`src/rtl/pipeline_hazard_controller.sv`:
```
// Stall/flush controller for the five-stage pipeline: load-use bubbles, MEM-stage
// branch/call/ret redirects, data-memory wait states and halt.
module pipeline_hazard_controller #(
  parameter int CNT_W = 16
) (
  input  logic             clk,
  input  logic             rst_n,
  input  logic [3:0]       ifid_Rs,
  input  logic [3:0]       ifid_Rt,
  input  logic             idex_MemRead,
  input  logic [3:0]       idex_Rd,
  input  logic             exmem_Branch,
  input  logic             exmem_call,
  input  logic             exmem_ret,
  input  logic [2:0]       exmem_BranchType,
  input  logic             exmem_V,
  input  logic             exmem_Z,
  input  logic             exmem_N,
  input  logic             exmem_MemRead,
  input  logic             exmem_MemWrite,
  input  logic             exmem_run,
  input  logic             mem_ready,
  output logic             pc_en,
  output logic [1:0]       pc_sel,
  output logic             ifid_en,
  output logic             ifid_clear,
  output logic             idex_en,
  output logic             idex_clear,
  output logic             exmem_en,
  output logic             exmem_clear,
  output logic             memwb_en,
  output logic             memwb_clear,
  output logic             halted,
  output logic [CNT_W-1:0] stall_count
);

  typedef enum logic [1:0] {S_RUN, S_MEM_WAIT, S_HALT} state_t;

  state_t           state_q, state_d;
  logic [CNT_W-1:0] cnt_q;
  logic             take, redirect, mem_busy, load_use, mem_stall;

  always_comb begin
    case (exmem_BranchType)
      3'd0:    take = exmem_Z;
      3'd1:    take = !exmem_Z;
      3'd2:    take = !exmem_Z && (exmem_N == exmem_V);
      3'd3:    take = (exmem_N == exmem_V);
      3'd4:    take = (exmem_N != exmem_V);
      3'd5:    take = exmem_Z || (exmem_N != exmem_V);
      3'd6:    take = exmem_V;
      default: take = 1'b1;
    endcase
  end

  assign redirect = (exmem_Branch && take) || exmem_call || exmem_ret;
  assign mem_busy = (exmem_MemRead || exmem_MemWrite) && !mem_ready;
  assign load_use = idex_MemRead && (idex_Rd != 4'd0) &&
                    ((idex_Rd == ifid_Rs) || (idex_Rd == ifid_Rt));

  // Once waiting, only mem_ready releases the stall, whatever MEM now shows.
  assign mem_stall = (state_q == S_MEM_WAIT) ? !mem_ready : mem_busy;

  always_ff @(posedge clk or negedge rst_n) begin
    if (!rst_n) state_q <= S_RUN;
    else        state_q <= state_d;
  end

  always_comb begin
    state_d = state_q;
    case (state_q)
      S_RUN, S_MEM_WAIT: begin
        if (mem_stall)       state_d = S_MEM_WAIT;
        else if (!exmem_run) state_d = S_HALT;
        else                 state_d = S_RUN;
      end
      S_HALT:  state_d = S_HALT;
      default: state_d = S_RUN;
    endcase
  end

  always_comb begin
    pc_en       = 1'b1;
    pc_sel      = 2'd0;
    ifid_en     = 1'b1;
    ifid_clear  = 1'b0;
    idex_en     = 1'b1;
    idex_clear  = 1'b0;
    exmem_en    = 1'b1;
    exmem_clear = 1'b0;
    memwb_en    = 1'b1;
    memwb_clear = 1'b0;
    halted      = 1'b0;
    if (!rst_n) begin
      pc_en       = 1'b0;
      ifid_en     = 1'b0;
      ifid_clear  = 1'b1;
      idex_en     = 1'b0;
      idex_clear  = 1'b1;
      exmem_en    = 1'b0;
      exmem_clear = 1'b1;
      memwb_en    = 1'b0;
      memwb_clear = 1'b1;
    end else if (state_q == S_HALT) begin
      pc_en    = 1'b0;
      ifid_en  = 1'b0;
      idex_en  = 1'b0;
      exmem_en = 1'b0;
      memwb_en = 1'b0;
      halted   = 1'b1;
    end else if (mem_stall) begin
      pc_en       = 1'b0;
      ifid_en     = 1'b0;
      idex_en     = 1'b0;
      exmem_en    = 1'b0;
      memwb_clear = 1'b1;
    end else if (!exmem_run) begin
      pc_en    = 1'b0;
      ifid_en  = 1'b0;
      idex_en  = 1'b0;
      exmem_en = 1'b0;
    end else if (redirect) begin
      // Flushed registers drop their enable so clear and enable never coincide.
      pc_sel      = exmem_ret ? 2'd2 : 2'd1;
      ifid_en     = 1'b0;
      ifid_clear  = 1'b1;
      idex_en     = 1'b0;
      idex_clear  = 1'b1;
      exmem_en    = 1'b0;
      exmem_clear = 1'b1;
    end else if (load_use) begin
      pc_en      = 1'b0;
      ifid_en    = 1'b0;
      idex_en    = 1'b0;
      idex_clear = 1'b1;
    end
  end

  always_ff @(posedge clk or negedge rst_n) begin
    if (!rst_n)
      cnt_q <= '0;
    else if (!pc_en && (state_q != S_HALT) && (cnt_q != {CNT_W{1'b1}}))
      cnt_q <= cnt_q + 1'b1;
  end

  assign stall_count = cnt_q;

endmodule
```
`config.mk`:
```
export PLATFORM = asap7
export DESIGN_NAME = pipeline_hazard_controller
export DESIGN_NICKNAME = d
export VERILOG_FILES = /design/src/rtl/pipeline_hazard_controller.sv
export SDC_FILE = /design/constraint.sdc
export NUM_CORES = 1
export LEC_CHECK = 0
export BUFFER_PORTS_ARGS = -buffer_cell BUFx2_ASAP7_75t_R
export CORE_UTILIZATION = 54
export CORNER = BC
export CTS_CLUSTER_SIZE = 20
export DETAILED_ROUTE_END_ITERATION = 12
export MAX_ROUTING_LAYER = M5
export PLACE_DENSITY = 0.86
export SLEW_MARGIN = 20
export SYNTH_ARGS = -nofsm -noshare
export SYNTH_HDL_FRONTEND = slang
export SYNTH_SLANG_ARGS = --single-unit
```
`constraint.sdc`:
```
# times in ps, capacitances in fF
create_clock -name clk -period 520 [get_ports clk]
set_clock_uncertainty 20 [all_clocks]
set_input_delay 26 -clock clk [delete_from_list [all_inputs] [get_ports clk]]
set_output_delay 26 -clock clk [all_outputs]
set_load 2 [all_outputs]
```
`asap7_excerpts/config.mk`:
```
# From asap7/config.mk (excerpt)
# The design's config.mk overrides what is set with ?=.
export DONT_USE_CELLS          = *x1p*_ASAP7* *xp*_ASAP7*
export DONT_USE_CELLS          += SDF* ICG*
export IO_PLACER_H             ?= M4
export IO_PLACER_V             ?= M5
export MIN_ROUTING_LAYER       ?= M2
export MIN_CLK_ROUTING_LAYER   ?= M4
export MAX_ROUTING_LAYER       ?= M7
```
`asap7_excerpts/tech.lef`:
```
# From asap7/lef/asap7_tech_1x_201209.lef (excerpt)
LAYER M1
  TYPE ROUTING ;
  DIRECTION VERTICAL ;
  PITCH 0.036 ;
  WIDTH 0.018 ;
END M1
LAYER M2
  TYPE ROUTING ;
  DIRECTION HORIZONTAL ;
  WIDTH 0.018 ;
  PITCH 0.045 0.036 ;
END M2
LAYER M3
  TYPE ROUTING ;
  DIRECTION VERTICAL ;
  PITCH 0.036 ;
  WIDTH 0.018 ;
END M3
LAYER M4
  TYPE ROUTING ;
  DIRECTION HORIZONTAL ;
  PITCH 0.048 ;
  WIDTH 0.024 ;
END M4
LAYER M5
  TYPE ROUTING ;
  DIRECTION VERTICAL ;
  PITCH 0.048 ;
  WIDTH 0.024 ;
END M5
LAYER M6
  TYPE ROUTING ;
  DIRECTION HORIZONTAL ;
  PITCH 0.064 ;
  WIDTH 0.032 ;
END M6
LAYER M7
  TYPE ROUTING ;
  DIRECTION VERTICAL ;
  PITCH 0.064 ;
  WIDTH 0.032 ;
  TYPE ROUTING ;
  DIRECTION VERTICAL ;
END M7
# From asap7/lef/asap7sc7p5t_28_R_1x_220121a.lef (excerpt)
SITE asap7sc7p5t
  CLASS CORE ;
  SIZE 0.054 BY 0.270 ;
END asap7sc7p5t
```
`asap7_excerpts/setRC.tcl`:
```
# From asap7/setRC.tcl (excerpt)
# kohm/um and fF/um, for estimates until the routed wires are extracted.
set_layer_rc -layer M2 -resistance 4.62311E-02 -capacitance 1.84542E-01
set_layer_rc -layer M3 -resistance 3.63251E-02 -capacitance 1.53955E-01
set_layer_rc -layer M4 -resistance 2.03083E-02 -capacitance 1.89434E-01
set_layer_rc -layer M5 -resistance 1.93005E-02 -capacitance 1.71593E-01
set_layer_rc -layer M6 -resistance 1.18619E-02 -capacitance 1.76146E-01
set_layer_rc -layer M7 -resistance 1.25311E-02 -capacitance 1.47030E-01
set_wire_rc -signal -resistance 3.23151E-02 -capacitance 1.73323E-01
set_wire_rc -clock -resistance 5.13971E-02 -capacitance 1.44549E-01
```
`asap7_excerpts/cells.lib`:
```
/* Parts of the Liberty data used for synthesis and timing (excerpt, values as in the source).
   Cells: for some kinds of gate, the type with the most instances after synthesis (run 1). Some
   cells of the worst setup path after synthesis (run 1) are included. Delay tables are given for
   some arcs of that path. Of an arc's conditions, only those that set its delay on the path are
   kept. All files have the units and conditions of the first. Everything else is left out. */
/* asap7/lib/NLDM/asap7sc7p5t_INVBUF_RVT_FF_nldm_220122.lib.gz */
library (asap7sc7p5t_INVBUF_RVT_FF_nldm_211120) {
  delay_model : table_lookup;
  capacitive_load_unit (1,ff);
  leakage_power_unit : "1pW";
  time_unit : "1ps";
  voltage_unit : "1V";
  nom_temperature : 0;
  nom_voltage : 0.77;
  operating_conditions (PVT_0P77V_0C) {
    process : 1;
    temperature : 0;
    voltage : 0.77;
  }
  cell (INVx1_ASAP7_75t_R) {
    area : 0.04374;
    leakage_power () {
      value : 32.6162;
    }
    pin (Y) {
      direction : output;
      function : "!A";
      max_capacitance : 46.08;
    }
    pin (A) {
      direction : input;
      capacitance : 0.683716;
      rise_capacitance : 0.683678;
      fall_capacitance : 0.683716;
    }
  }
}
/* asap7/lib/NLDM/asap7sc7p5t_SIMPLE_RVT_FF_nldm_211120.lib.gz */
library (asap7sc7p5t_SIMPLE_RVT_FF_nldm_250407) {
  lu_table_template (delay_template_7x7) {
    variable_1 : input_net_transition;
    variable_2 : total_output_net_capacitance;
  }
  cell (NAND2x2_ASAP7_75t_R) {
    area : 0.1458;
    pin (Y) {
      direction : output;
      function : "(!A) + (!B)";
      max_capacitance : 92.16;
      timing () {
        related_pin : "B";
        timing_sense : negative_unate;
        timing_type : combinational;
        cell_rise (delay_template_7x7) {
          index_1 ("5, 10, 20, 40, 80, 160, 320");
          index_2 ("1.44, 2.88, 5.76, 11.52, 23.04, 46.08, 92.16");
          values ( \
            "6.34255, 8.44249, 12.4331, 20.1678, 35.4578, 65.9191, 126.773", \
            "7.92297, 10.0419, 14.0515, 21.8378, 37.182, 67.673, 128.519", \
            "10.1703, 12.9648, 17.418, 25.23, 40.6147, 71.1516, 132.055", \
            "13.4707, 17.103, 22.9483, 32.1045, 47.5638, 78.1597, 139.102", \
            "18.4065, 23.1983, 30.8732, 42.9056, 61.3501, 92.3147, 153.208", \
            "26.0384, 32.2279, 42.4121, 58.3301, 82.613, 119.963, 181.664", \
            "38.362, 46.5426, 59.8287, 80.7345, 113.105, 162.384, 237.035" \
          );
        }
      }
    }
    pin (A) {
      direction : input;
      capacitance : 2.09909;
      rise_capacitance : 2.09909;
      fall_capacitance : 2.03619;
    }
    pin (B) {
      direction : input;
      capacitance : 2.22176;
      rise_capacitance : 2.21795;
      fall_capacitance : 2.22176;
    }
  }
  cell (OR3x1_ASAP7_75t_R) {
    area : 0.08748;
    cell_leakage_power : 72.8067;
    leakage_power () {
      value : 72.8067;
    }
    pin (Y) {
      direction : output;
      function : "(A) + (B) + (C)";
      max_capacitance : 46.08;
    }
    pin (A) {
      direction : input;
      capacitance : 0.653695;
      rise_capacitance : 0.653695;
      fall_capacitance : 0.652467;
    }
    pin (B) {
      direction : input;
      capacitance : 0.613187;
      rise_capacitance : 0.60146;
      fall_capacitance : 0.613187;
    }
    pin (C) {
      direction : input;
      capacitance : 0.646268;
      rise_capacitance : 0.633163;
      fall_capacitance : 0.646268;
    }
  }
  cell (OR4x1_ASAP7_75t_R) {
    area : 0.10206;
    pin (Y) {
      direction : output;
      function : "(A) + (B) + (C) + (D)";
      max_capacitance : 46.08;
      timing () {
        related_pin : "D";
        timing_sense : positive_unate;
        timing_type : combinational;
        cell_fall (delay_template_7x7) {
          index_1 ("5, 10, 20, 40, 80, 160, 320");
          index_2 ("0.72, 1.44, 2.88, 5.76, 11.52, 23.04, 46.08");
          values ( \
            "25.4774, 28.3551, 33.0621, 40.9857, 55.1036, 82.0395, 135.341", \
            "26.2724, 29.148, 33.85, 41.7729, 55.8902, 82.8226, 136.125", \
            "27.7786, 30.6621, 35.3639, 43.2724, 57.4055, 84.3501, 137.654", \
            "30.1552, 33.0999, 37.8695, 45.8455, 59.9948, 86.9274, 140.229", \
            "33.5614, 36.5843, 41.473, 49.6212, 63.9987, 91.0379, 144.367", \
            "39.403, 42.5948, 47.7187, 56.1561, 70.6351, 97.8213, 151.307", \
            "50.4451, 53.9127, 59.4377, 68.282, 83.3181, 110.779, 164.325" \
          );
        }
      }
    }
    pin (A) {
      direction : input;
      capacitance : 0.65693;
      rise_capacitance : 0.65693;
      fall_capacitance : 0.65538;
    }
    pin (B) {
      direction : input;
      capacitance : 0.613645;
      rise_capacitance : 0.602144;
      fall_capacitance : 0.613645;
    }
    pin (C) {
      direction : input;
      capacitance : 0.612334;
      rise_capacitance : 0.599666;
      fall_capacitance : 0.612334;
    }
    pin (D) {
      direction : input;
      capacitance : 0.630443;
      rise_capacitance : 0.61667;
      fall_capacitance : 0.630443;
    }
  }
  cell (XNOR2x1_ASAP7_75t_R) {
    area : 0.17496;
    cell_leakage_power : 147.466;
    leakage_power () {
      value : 147.466;
    }
    pin (Y) {
      direction : output;
      function : "(A * B) + (!A * !B)";
      max_capacitance : 46.08;
      timing () {
        related_pin : "B";
        timing_sense : positive_unate;
        timing_type : combinational;
        when : "A";
        cell_rise (delay_template_7x7) {
          index_1 ("5, 10, 20, 40, 80, 160, 320");
          index_2 ("0.72, 1.44, 2.88, 5.76, 11.52, 23.04, 46.08");
          values ( \
            "14.3222, 15.7682, 18.2231, 22.494, 30.3464, 45.5787, 75.8628", \
            "15.2475, 16.6891, 19.1478, 23.4367, 31.2991, 46.5346, 76.8268", \
            "16.9695, 18.4264, 20.9045, 25.2026, 33.086, 48.3294, 78.6228", \
            "19.5197, 21.0044, 23.5344, 27.9265, 35.9312, 51.2158, 81.4997", \
            "23.2016, 24.7284, 27.3424, 31.7906, 39.8175, 55.2088, 85.5677", \
            "27.9449, 29.6063, 32.3423, 36.9622, 45.0867, 60.4646, 90.863", \
            "33.4665, 35.3585, 38.4442, 43.3694, 51.7756, 67.3256, 97.8166" \
          );
        }
      }
    }
    pin (A) {
      direction : input;
      capacitance : 1.68122;
      rise_capacitance : 1.63658;
      fall_capacitance : 1.68122;
    }
    pin (B) {
      direction : input;
      capacitance : 1.69924;
      rise_capacitance : 1.68495;
      fall_capacitance : 1.69924;
    }
  }
}
/* asap7/lib/NLDM/asap7sc7p5t_SEQ_RVT_FF_nldm_220123.lib */
library (asap7sc7p5t_SEQ_RVT_FF_nldm_220123) {
  cell (DFFASRHQNx1_ASAP7_75t_R) {
    area : 0.37908;
    leakage_power () {
      value : 190.671;
    }
    pin (QN) {
      direction : output;
      function : "IQN";
      max_capacitance : 46.08;
    }
    pin (CLK) {
      direction : input;
      capacitance : 0.503152;
      rise_capacitance : 0.503152;
      fall_capacitance : 0.502958;
    }
    pin (D) {
      direction : input;
      capacitance : 0.623429;
      rise_capacitance : 0.623429;
      fall_capacitance : 0.620511;
    }
    pin (RESETN) {
      direction : input;
      capacitance : 0.802909;
      rise_capacitance : 0.802909;
      fall_capacitance : 0.800303;
    }
    pin (SETN) {
      direction : input;
      capacitance : 1.16446;
      rise_capacitance : 1.16211;
      fall_capacitance : 1.16446;
    }
    ff (IQN,IQNN) {
      clear : "!SETN";
      clocked_on : "CLK";
      next_state : "!D";
      preset : "!RESETN";
    }
  }
}
```
## Use of the excerpt's cells after synthesis (run 1)

Instances and area:

| cell | number | area (um^2) |
|---|---|---|
| INVx1 | 22 | 0.962 |
| DFFASRHQNx1 | 18 | 6.823 |
| XNOR2x1 | 13 | 2.274 |
| OR3x1 | 13 | 1.137 |
| OR4x1 | 9 | 0.919 |
| NAND2x2 | 1 | 0.146 |
| other types (20) | 64 | 6.736 |
| total | 140 | 18.998 |

## Cell delays on the worst setup path before layout (run 1)

OpenSTA, ideal clock, no wires.

- Kind: reg2reg
- Launch clock arrival: 0.0 ps

Arcs:

| cell | timing arc | edges | input transition (ps) | load (fF) | arc delay (ps) | output arrival (ps) |
|---|---|---|---|---|---|---|
| DFFASRHQNx1 | CLK->QN | rise->fall | 0.0 | 3.64 | 47.8 | 47.8 |
| OR5x1 | A->Y | fall->fall | 30.5 | 1.78 | 35.4 | 83.1 |
| OR5x1 | D->Y | fall->fall | 17.2 | 2.50 | 40.1 | 123.2 |
| OR4x1 | D->Y | fall->fall | 20.8 | 2.32 | 33.6 | 156.9 |
| OR2x2 | B->Y | fall->fall | 18.2 | 3.47 | 23.5 | 180.4 |
| NAND2x2 | B->Y | fall->rise | 13.4 | 4.32 | 13.1 | 193.5 |
| OR4x1 | D->Y | rise->rise | 21.4 | 1.68 | 18.3 | 211.8 |
| XNOR2x1 | B->Y | rise->rise | 12.8 | 0.62 | 15.5 | 227.3 |

- Arrival: 227.3 ps
- Required time: 484.7 ps
- Setup slack: 257.3 ps

==> results of run 1 <==
==> power breakdown <==
group | switching [mW] | internal [mW]
Sequential | 0.00179 | 0.0478
Clock | 0.0164 | 0.0165
Combinational | 0.0263 | 0.0219
==> layout make-up <==
cell class	instances	area (µm²)	area share
clock buffers	4	0.394	0.0155
well taps	42	1.22	0.0481
repair buffers	60	4.37	0.172
multi-input cells	94	10.7	0.422
flip-flops and latches	18	6.82	0.268
tie cells	18	0.787	0.0309
inverters	24	1.09	0.0430
==> metrics by stage <==
stage / hold slack, ps / utilization
4_1_cts: 3.43 / 0.762
3_5_place_dp: 18.5 / 0.740
3_3_place_gp: 17.7 / 0.740
2_1_floorplan: -10.9 / -
6_report: 3.61 / 0.762
5_1_grt: 3.31 / 0.762
==> layer usage <==
metal  up-vias  share of wire  global-route usage
M7           -              0                   -
M6           0              0                   -
M3         114           0.52               0.178
M4          41           0.10              0.0275
M5           0          0.078              0.0421
M2         764           0.29               0.153
M1         573              -                   -
==> worst max-delay path by stage <==
stage	startpoint	to	slack [ps]
4_1_cts	state_q[1]	pc_en	242
6_report	stall_count[1]	stall_count[13]	241
2_1_floorplan	stall_count[1]	stall_count[13]	257
5_1_grt	state_q[1]	pc_en	233
3_3_place_gp	stall_count[1]	stall_count[13]	252
3_5_place_dp	stall_count[1]	stall_count[13]	245
==> layout by cell type (no fill, tap or decap) <==
master and instances:
NAND2x2 1, AOI21x1 1, OR5x1 4, OAI21x1 2, INVx2 1, INVx1 22, XOR2x2 9, DFFASRHQNx1 18
OR4x1 9, OR2x2 5, BUFx2 63, NOR2x1 7, AND2x2 6, AND3x2 2, AO21x1 3, OA211x2 1
AND4x2 1, BUFx8 1, NAND2x1 6, OA21x2 2, XNOR2x1 13, AND3x1 6, OR3x1 13, INVx3 1
TIEHIx1 18, XNOR2x2 3
==> critical path: cells and delay by family (launching register included) <==
| kind | cells | cell delay (ps) |
|---|---|---|
| XOR/XNOR | 1 | 16 |
| AND/OR/NAND/NOR | 6 | 172 |
| flip-flops | 1 | 56 |
==> flip-flops by register name (all words and copies together), names as in the netlist <==
| register | cells |
|---|---|
| state_q | 2 |
| stall_count | 16 |
==> kinds of logic (layout without fill, tap and decap cells) <==
logic type,Yosys count,in the layout
simple gates,60,60
xor+xnor,25,25
flops,18,18
other cells,1,18
compound gates,9,9
buf+inv,27,88
==> timing repair <==
| action | in CTS | in global routing |
|---|---|---|
| endpoints found under the hold margin | 20 | 0 |
| setup endpoints to repair | 0 | 0 |
| setup buffers | 0 | 0 |
| hold buffers | 5 | 0 |
==> flow_metrics.py, run 1 <==
metrics = {
    "worst_hold_path": {
        "worstHoldPathType": "input pin to flip-flop",
        "whs_endpoint": "state_q[0]",
        "whs_path_depth": 4,
        "hold_start": "mem_ready",
    },
    "routing": {
        "dr_wl_m3_um": 200,
        "via_count": 1492,
        "drc": 0,
        "drt_pass1_iterations": 2,
        "ant_nets": 0,
        "via_per_inst": 5.74,
        "wl_m2_um": 113,
        "routed_wl_um": 385,
        "first_iter_violations": 22,
        "dr_wl_m4_um": 39,
        "wl_per_cell_um": 1.48,
    },
    "synthesis": {
        "synthTopCellsByArea": "DFFASRHQNx1 (36%), XNOR2x1 (12%), XOR2x2 (7.6%)",
        "synth_comb_area_leader": "simple AND/OR/NAND/NOR gates",
        "syn_area_per_cell_um2": 0.136,
        "post_synth_fa_ha_maj_area_fraction": 0,
        "ys_seq_elements": 18,
        "synth_cells": 140,
        "synthSimpleGateAreaFrac": 0.295,
        "synthXorXnorAreaFrac": 0.221,
        "yosys_warnings": 1,
        "synth.top_cell.area_share": 0.359,
        "synthArstFlopShare": 1.00,
        "synthTopCellsByCount": "INVx1 (22), DFFASRHQNx1 (18), OR3x1 (13), XNOR2x1 (13)",
        "synth_top_cell_by_area": "DFFASRHQNx1",
        "ys_seq_area_frac": 0.359,
        "synth_compound_area_frac": 0.0491,
        "synth_most_common_cell": "INVx1",
        "ys.flop_type": "DFFASRHQNx1",
        "yosys.cell_types.count": 26,
        "synthesis.area_um2": 19.0,
    },
    "global_routing": {
        "grt_max_degree": 19,
        "grt_pass1_wl_um": 644,
        "gr-total-overflow": 0,
        "grtUsageTotal": 0.107,
        "grt_pass1_vias": 1552,
    },
    "critical_path": {
        "cp.required_ps": 521,
        "r2r_setup_slack_ps": 241,
        "critPathMaxFanout": 7,
        "crit_type": "flip-flop to flip-flop",
        "r2r_end": "stall_count[13]",
        "crit_slowest_cell": "DFFASRHQNx1",
        "path_cells": "OR5x1 > OR5x1 > OR4x1 > OR2x2 > NAND2x2 > OR4x1 > XNOR2x1",
        "r2r_start": "stall_count[1]",
        "crit_arrival_ps": 280,
        "crit_path_end_kind": "flip-flop",
        "max_stage_delay_ps": 56,
        "worst-r2r-cell-count": 7,
        "startpoint_type": "flip-flop",
    },
    "timing": {
        "min_period_over_period": 0.537,
        "max_freq_ghz": 3.58,
        "drv_slew": 0,
        "setup_slack_ps": 241,
        "finalSetupViolations": 0,
        "relSlewSlack": 0.822,
        "tns_ps": 0,
        "rsz0062_at_grt": "no",
        "period_needed_ps": 279,
        "hold_viol": 0,
        "tightestPinTransition_ps": 57.0,
    },
    "placed_design": {
        "dp_cells": 251,
        "place_area_um2": 24.7,
        "portBuffers": 55,
        "dp_hpwl_um": 326,
        "place_ws_ps": 245,
        "gp_congestion": 0.580,
    },
    "floorplanning": {
        "rows": 21,
        "core-area_um2": 33.4,
        "dieArea_um2": 62.9,
        "die_y_um": 7.93,
        "die_w_um": 7.93,
        "initial_utilization": 0.569,
        "ios": 56,
    },
    "power": {
        "peakVddDrop_v": 0.00318,
        "finalPower_uw": 131,
        "power_leakage_nw": 17.2,
        "power_density_mw_per_mm2": 5140,
    },
    "layout": {
        "drive_above_1_share": 0.440,
        "fillers": 162,
        "area_growth_pct": 33.9,
        "stdcell_count": 260,
        "final_cell_area_um2": 25.4,
        "antenna_cells": 0,
        "nNetsFinal": 247,
    },
    "clock_tree": {
        "clkLatencyLatePin_ps": 33,
        "root_buffer": "BUFx2",
        "ctsResizeCount": 0,
        "cts.sinks": 18,
        "tritoncts": "done",
        "cts_made_buffers": 3,
        "clk_path_buf_depth": 2,
        "cts_htree_levels": 1,
        "clk_pin_slew_ps": 23,
    },
    "run_status": {
        "run_status": "finished clean",
    },
    "flow_run": {
        "drv_cap": 0,
    },
}
(Power assumes the default switching activity.)
==> run 2: changes to the inputs <==
CORE_UTILIZATION = 45   (was 54)
PLACE_DENSITY = 0.77   (was 0.86)
clock period = 240 ps   (was 520 ps; I/O delays follow)
==> run 2 against run 1 <==
The run now ends with negative setup slack unresolved. Worst hold slack better by 4.5 ps. Global-route usage shrank 0.98 points. Die area grew 15%. Flip-flop and latch count stayed put. Combinational power increased to 2.8 times the previous value. Setup slack lost 250 ps. First-iteration DRC count is 64% lower. Non-clock buffer count increased by 23. Final area is 8.9% higher. Via count grew 6.0%. Largest cell class unchanged. Highest routed layer unchanged.
==> flow_metrics.py, run 2 (synthesis results as in run 1) <==
metrics = {
    "timing": {
        "tns_ps": -143,
        "relSlewSlack": 0.823,
        "max_freq_ghz": 3.95,
        "period_needed_ps": 253,
        "fin_hold_ws_ps": 8.14,
        "setup_slack_ps": -13.1,
        "tightestPinTransition_ps": 56.7,
        "rsz0062_at_grt": "yes",
        "hold_viol": 0,
        "finalSetupViolations": 14,
        "min_period_over_period": 1.05,
        "drv_slew": 0,
    },
    "clock_tree": {
        "root_buffer": "BUFx2",
        "clk_pin_slew_ps": 22,
        "tritoncts": "done",
        "clkLatencyLatePin_ps": 33,
        "cts_htree_levels": 1,
        "cts_made_buffers": 3,
        "cts.sinks": 18,
        "clk_path_buf_depth": 2,
    },
    "floorplanning": {
        "rows": 23,
        "die_w_um": 8.50,
        "die_y_um": 8.50,
        "dieArea_um2": 72.2,
        "initial_utilization": 0.476,
        "core-area_um2": 39.9,
        "ios": 56,
    },
    "power": {
        "power_density_mw_per_mm2": 10500,
        "peakVddDrop_v": 0.00310,
        "power_leakage_nw": 19.5,
    },
    "critical_path": {
        "crit_path_start": "stall_count[0]",
        "r2r_start": "stall_count[0]",
        "crit_path_end_kind": "flip-flop",
        "r2r_setup_slack_ps": -13,
        "startpoint_type": "flip-flop",
        "cp.required_ps": 240,
        "crit_arrival_ps": 253,
        "worst-r2r-cell-count": 7,
        "critPathMaxFanout": 7,
        "crit_type": "flip-flop to flip-flop",
        "cp-endpoint": "stall_count[14]",
        "r2r_end": "stall_count[14]",
    },
    "placed_design": {
        "dp_hpwl_um": 332,
        "gp_congestion": 0.538,
        "dp_cells": 268,
        "place_area_um2": 26.0,
        "portBuffers": 55,
    },
    "global_routing": {
        "gr-total-overflow": 0,
        "grt_pass1_vias": 1612,
        "grt_max_degree": 19,
        "grt_pass1_wl_um": 682,
        "grtUsageTotal": 0.0973,
    },
    "layout": {
        "fin_util": 0.694,
        "antenna_cells": 0,
        "layout_commonest_cell": "BUFx2",
        "drive_above_1_share": 0.504,
        "stdcell_count": 286,
        "final_cell_mix": "BUFx2 (66), INVx1 (22), BUFx3 (19), DFFASRHQNx1 (18), TIEHIx1 (18)",
        "largest_reg_flops": 16,
        "fillers": 235,
        "final_cell_area_um2": 27.7,
        "nNetsFinal": 270,
        "area_growth_pct": 45.8,
    },
    "flow_run": {
        "drv_cap": 0,
    },
    "routing": {
        "drt_pass1_iterations": 2,
        "wl_m2_um": 128,
        "dr_wl_m4_um": 35,
        "routed_wl_um": 403,
        "first_iter_violations": 8,
        "drc": 0,
        "ant_nets": 0,
        "via_count": 1582,
        "via_per_inst": 5.53,
        "dr_wl_m3_um": 201,
        "wl_per_cell_um": 1.41,
    },
    "run_status": {
        "violations": "negative setup slack",
        "run_status": "complete, but fails checks",
    },
    "worst_hold_path": {
        "worstHoldPathType": "input pin to flip-flop",
    },
}
==> run 2: cell count changes in the layout (fill, tap and decap cells not counted), sizes merged <==
cell / change
BUF: +22
==> run 2: power breakdown <==
part           switching, mW  internal, mW
clock network         0.0340        0.0171
registers            0.00378         0.104
logic                 0.0633        0.0697
total                  0.101         0.191
==> run 2: final cells by class <==
class / count / area, µm² / share of cell area
multi-input cells: 94 / 11.0 / 0.398
flip-flops and latches: 18 / 6.82 / 0.246
repair buffers: 83 / 6.40 / 0.231
well taps: 46 / 1.34 / 0.0484
inverters: 24 / 1.09 / 0.0395
tie cells: 18 / 0.787 / 0.0284
clock buffers: 3 / 0.219 / 0.00789
==> run 2: worst min path at each step <==
| stage | depth (start not counted) | slack [ps] | endpoint | start |
|---|---|---|---|---|
| after floorplan | 0 | -25 | stall_count[0] | rst_n |
| after global placement | 2 | 11 | stall_count[12] | rst_n |
| after detailed placement | 2 | 11 | stall_count[6] | rst_n |
| after CTS | 6 | 8 | state_q[0] | exmem_MemWrite |
| after global routing | 6 | 8 | state_q[0] | exmem_MemWrite |
| final | 6 | 8 | state_q[0] | exmem_MemWrite |
==> run 2: timing repair <==
action	4_1_cts	5_1_grt
setup endpoints to repair	20	18
pin swaps	9	7
hold endpoints to repair	20	0
setup buffers	5	1
resized for setup	1	5
hold buffers	9	0
==> run 2: critical path, stage by stage, from the launching register on <==
cell and delay [ps]:
DFFASRHQNx1 45, OR5x1 37, OR5x1 37, OR4x1 29
OR2x2 23, NAND2x2 15, OR3x1 17, XNOR2x1 16
==> run 2: per-layer routing <==
metal,GRT usage,share of wire,vias to the layer above
M7,-,0,-
M6,-,0,0
M5,0.0363,0.094,0
M4,0.0268,0.087,46
M3,0.153,0.50,105
M2,0.149,0.32,815
M1,-,-,616
==> run 2: metrics by stage <==
step,total power [mW],setup slack (ps)
2_1_floorplan,0.185,-21.2
3_3_place_gp,0.220,-11.8
3_5_place_dp,0.221,-15.1
4_1_cts,0.285,-15.7
5_1_grt,0.299,-20.0
6_report,0.292,-13.1
==> run 3: changes to the inputs <==
SETUP_SLACK_MARGIN = 15.0   (was unset)
==> run 3 against run 2 <==
The run still ends with negative setup slack unresolved. Clock power barely moved. Worst hold slack got worse by 0.077 ps. Non-clock buffer count up 1. Maximum frequency grew 0.24%. Wire length increased by 0.25%. Final area is 0.95% higher. Flip-flop and latch count unchanged.
==> flow_metrics.py, run 3 (synthesis results as in run 1) <==
metrics = {
    "run_status": {
        "run_status": "complete, but fails checks",
        "violations": "negative setup slack",
    },
    "clock_tree": {
        "tritoncts": "done",
        "cts_htree_levels": 1,
        "clk_path_buf_depth": 2,
        "root_buffer": "BUFx2",
        "clkLatencyLatePin_ps": 33,
        "cts.sinks": 18,
        "cts_made_buffers": 3,
        "clk_pin_slew_ps": 22,
    },
    "routing": {
        "via_per_inst": 5.53,
        "ant_nets": 0,
        "dr_wl_m3_um": 201,
        "drc": 0,
        "via_count": 1587,
        "wl_m2_um": 130,
        "wl_per_cell_um": 1.41,
        "routed_wl_um": 404,
        "first_iter_violations": 15,
        "drt_pass1_iterations": 2,
        "dr_wl_m4_um": 35,
    },
    "timing": {
        "rsz0062_at_grt": "yes",
        "drv_slew": 0,
        "min_period_over_period": 1.05,
        "period_needed_ps": 253,
        "max_freq_ghz": 3.96,
        "setup_slack_ps": -12.6,
        "tightestPinTransition_ps": 56.8,
        "relSlewSlack": 0.822,
        "tns_ps": -139,
        "hold_viol": 0,
        "finalSetupViolations": 14,
    },
    "critical_path": {
        "crit_path_end_kind": "flip-flop",
        "crit_arrival_ps": 252,
        "crit_type": "flip-flop to flip-flop",
        "critPathMaxFanout": 7,
        "cp.required_ps": 240,
        "startpoint_type": "flip-flop",
    },
    "placed_design": {
        "dp_hpwl_um": 332,
        "portBuffers": 55,
        "place_ws_ps": -15.1,
        "gp_congestion": 0.538,
        "dp_cells": 268,
    },
    "floorplanning": {
        "die_w_um": 8.50,
        "rows": 23,
        "ios": 56,
        "initial_utilization": 0.476,
        "core-area_um2": 39.9,
        "dieArea_um2": 72.2,
        "die_y_um": 8.50,
    },
    "power": {
        "power_density_mw_per_mm2": 10400,
        "seqPwrFrac": 0.370,
        "switchingPower_uw": 101,
        "pwr-share-clk": 0.176,
        "peakVddDrop_v": 0.00316,
        "finalPower_uw": 290,
        "swShare": 0.348,
        "power_leakage_nw": 19.9,
        "p_int_uw": 189,
        "p_comb_frac": 0.454,
    },
    "layout": {
        "area_growth_pct": 47.2,
        "final_cell_mix": "BUFx2 (59), BUFx3 (27), INVx1 (21), DFFASRHQNx1 (18), TIEHIx1 (18)",
        "layout_commonest_cell": "BUFx2",
        "largest_reg_flops": 16,
        "drive_above_1_share": 0.510,
        "antenna_cells": 0,
        "fin_util": 0.701,
        "stdcell_count": 287,
        "nNetsFinal": 271,
    },
    "global_routing": {
        "grt_pass1_wl_um": 680,
        "grt_pass1_vias": 1611,
        "grtUsageTotal": 0.0971,
        "grt_max_degree": 19,
        "gr-total-overflow": 0,
    },
    "flow_run": {
        "drv_cap": 0,
    },
    "worst_hold_path": {
        "worstHoldPathType": "input pin to flip-flop",
    },
}
-- run 3: cell types whose count changed in the layout (fill, tap and decap cells not counted) --
cell    previous run  this run
BUFx3             19        27
AND2x2             5         4
BUFx2             66        59
AND2x4             1         2
INVx1             22        21
INVx2              1         2
-- run 3: worst max-delay path, cell delays in order (launching register included) --
cell         delay, ps
DFFASRHQNx1         45
OR5x1               37
OR5x1               36
OR4x1               29
OR2x2               23
NAND2x2             15
OR3x1               17
XNOR2x1             16
-- run 3: path summary, 6_finish.rpt --
kind	from	endpoint	slack [ps]	cells after the start
setup / recovery	stall_count[0]	stall_count[14]	-13	7
hold / removal	exmem_MemWrite	state_q[0]	8	6
setup reg to reg	stall_count[0]	stall_count[14]	-13	7
hold reg to reg	stall_count[4]	stall_count[4]	26	2
max in group asynchronous	rst_n	stall_count[9]	166	5
min in group asynchronous	rst_n	stall_count[6]	18	5
-- run 3: what timing repair did --
| item | in CTS | in global routing |
|---|---|---|
| pin swaps | 14 | 10 |
| gates resized for setup | 10 | 5 |
| endpoints found under the setup margin | 24 | 23 |
| hold buffers | 9 | 0 |
| endpoints found under the hold margin | 20 | 0 |
| setup buffers | 5 | 2 |
-- run 3: power by group through the flow --
stage | sequential, mW | combinational (mW) | clock [mW]
after CTS | 0.108 | 0.129 | 0.0511
after floorplan | 0.110 | 0.0743 | 0
final | 0.107 | 0.132 | 0.0510
after detailed placement | 0.111 | 0.110 | 0
after global placement | 0.111 | 0.110 | 0
after global routing | 0.108 | 0.137 | 0.0529
-- run 3: per-layer routing --
metal  share of wire  global-route usage
M4             0.087              0.0268
M7                 0                   -
M6                 0                   -
M5             0.089              0.0363
M2              0.32               0.148
M3              0.50               0.153
-- run 3: area by class of cell --
cell class / count / area (µm²)
clock buffers: 3 / 0.219
well taps: 46 / 1.34
repair buffers: 84 / 6.59
flip-flops and latches: 18 / 6.82
inverters: 24 / 1.11
multi-input cells: 94 / 11.1
fillers: 234 / 11.9
tie cells: 18 / 0.787
-- run 3: through the flow --
| stage | hold slack (ps) | instance area (µm²) |
|---|---|---|
| 2_1_floorplan | -24.9 | 19.8 |
| 3_3_place_gp | 11.4 | 26.0 |
| 3_5_place_dp | 11.4 | 26.0 |
| 4_1_cts | 7.14 | 27.6 |
| 5_1_grt | 8.16 | 28.0 |
| 6_report | 8.06 | 28.0 |
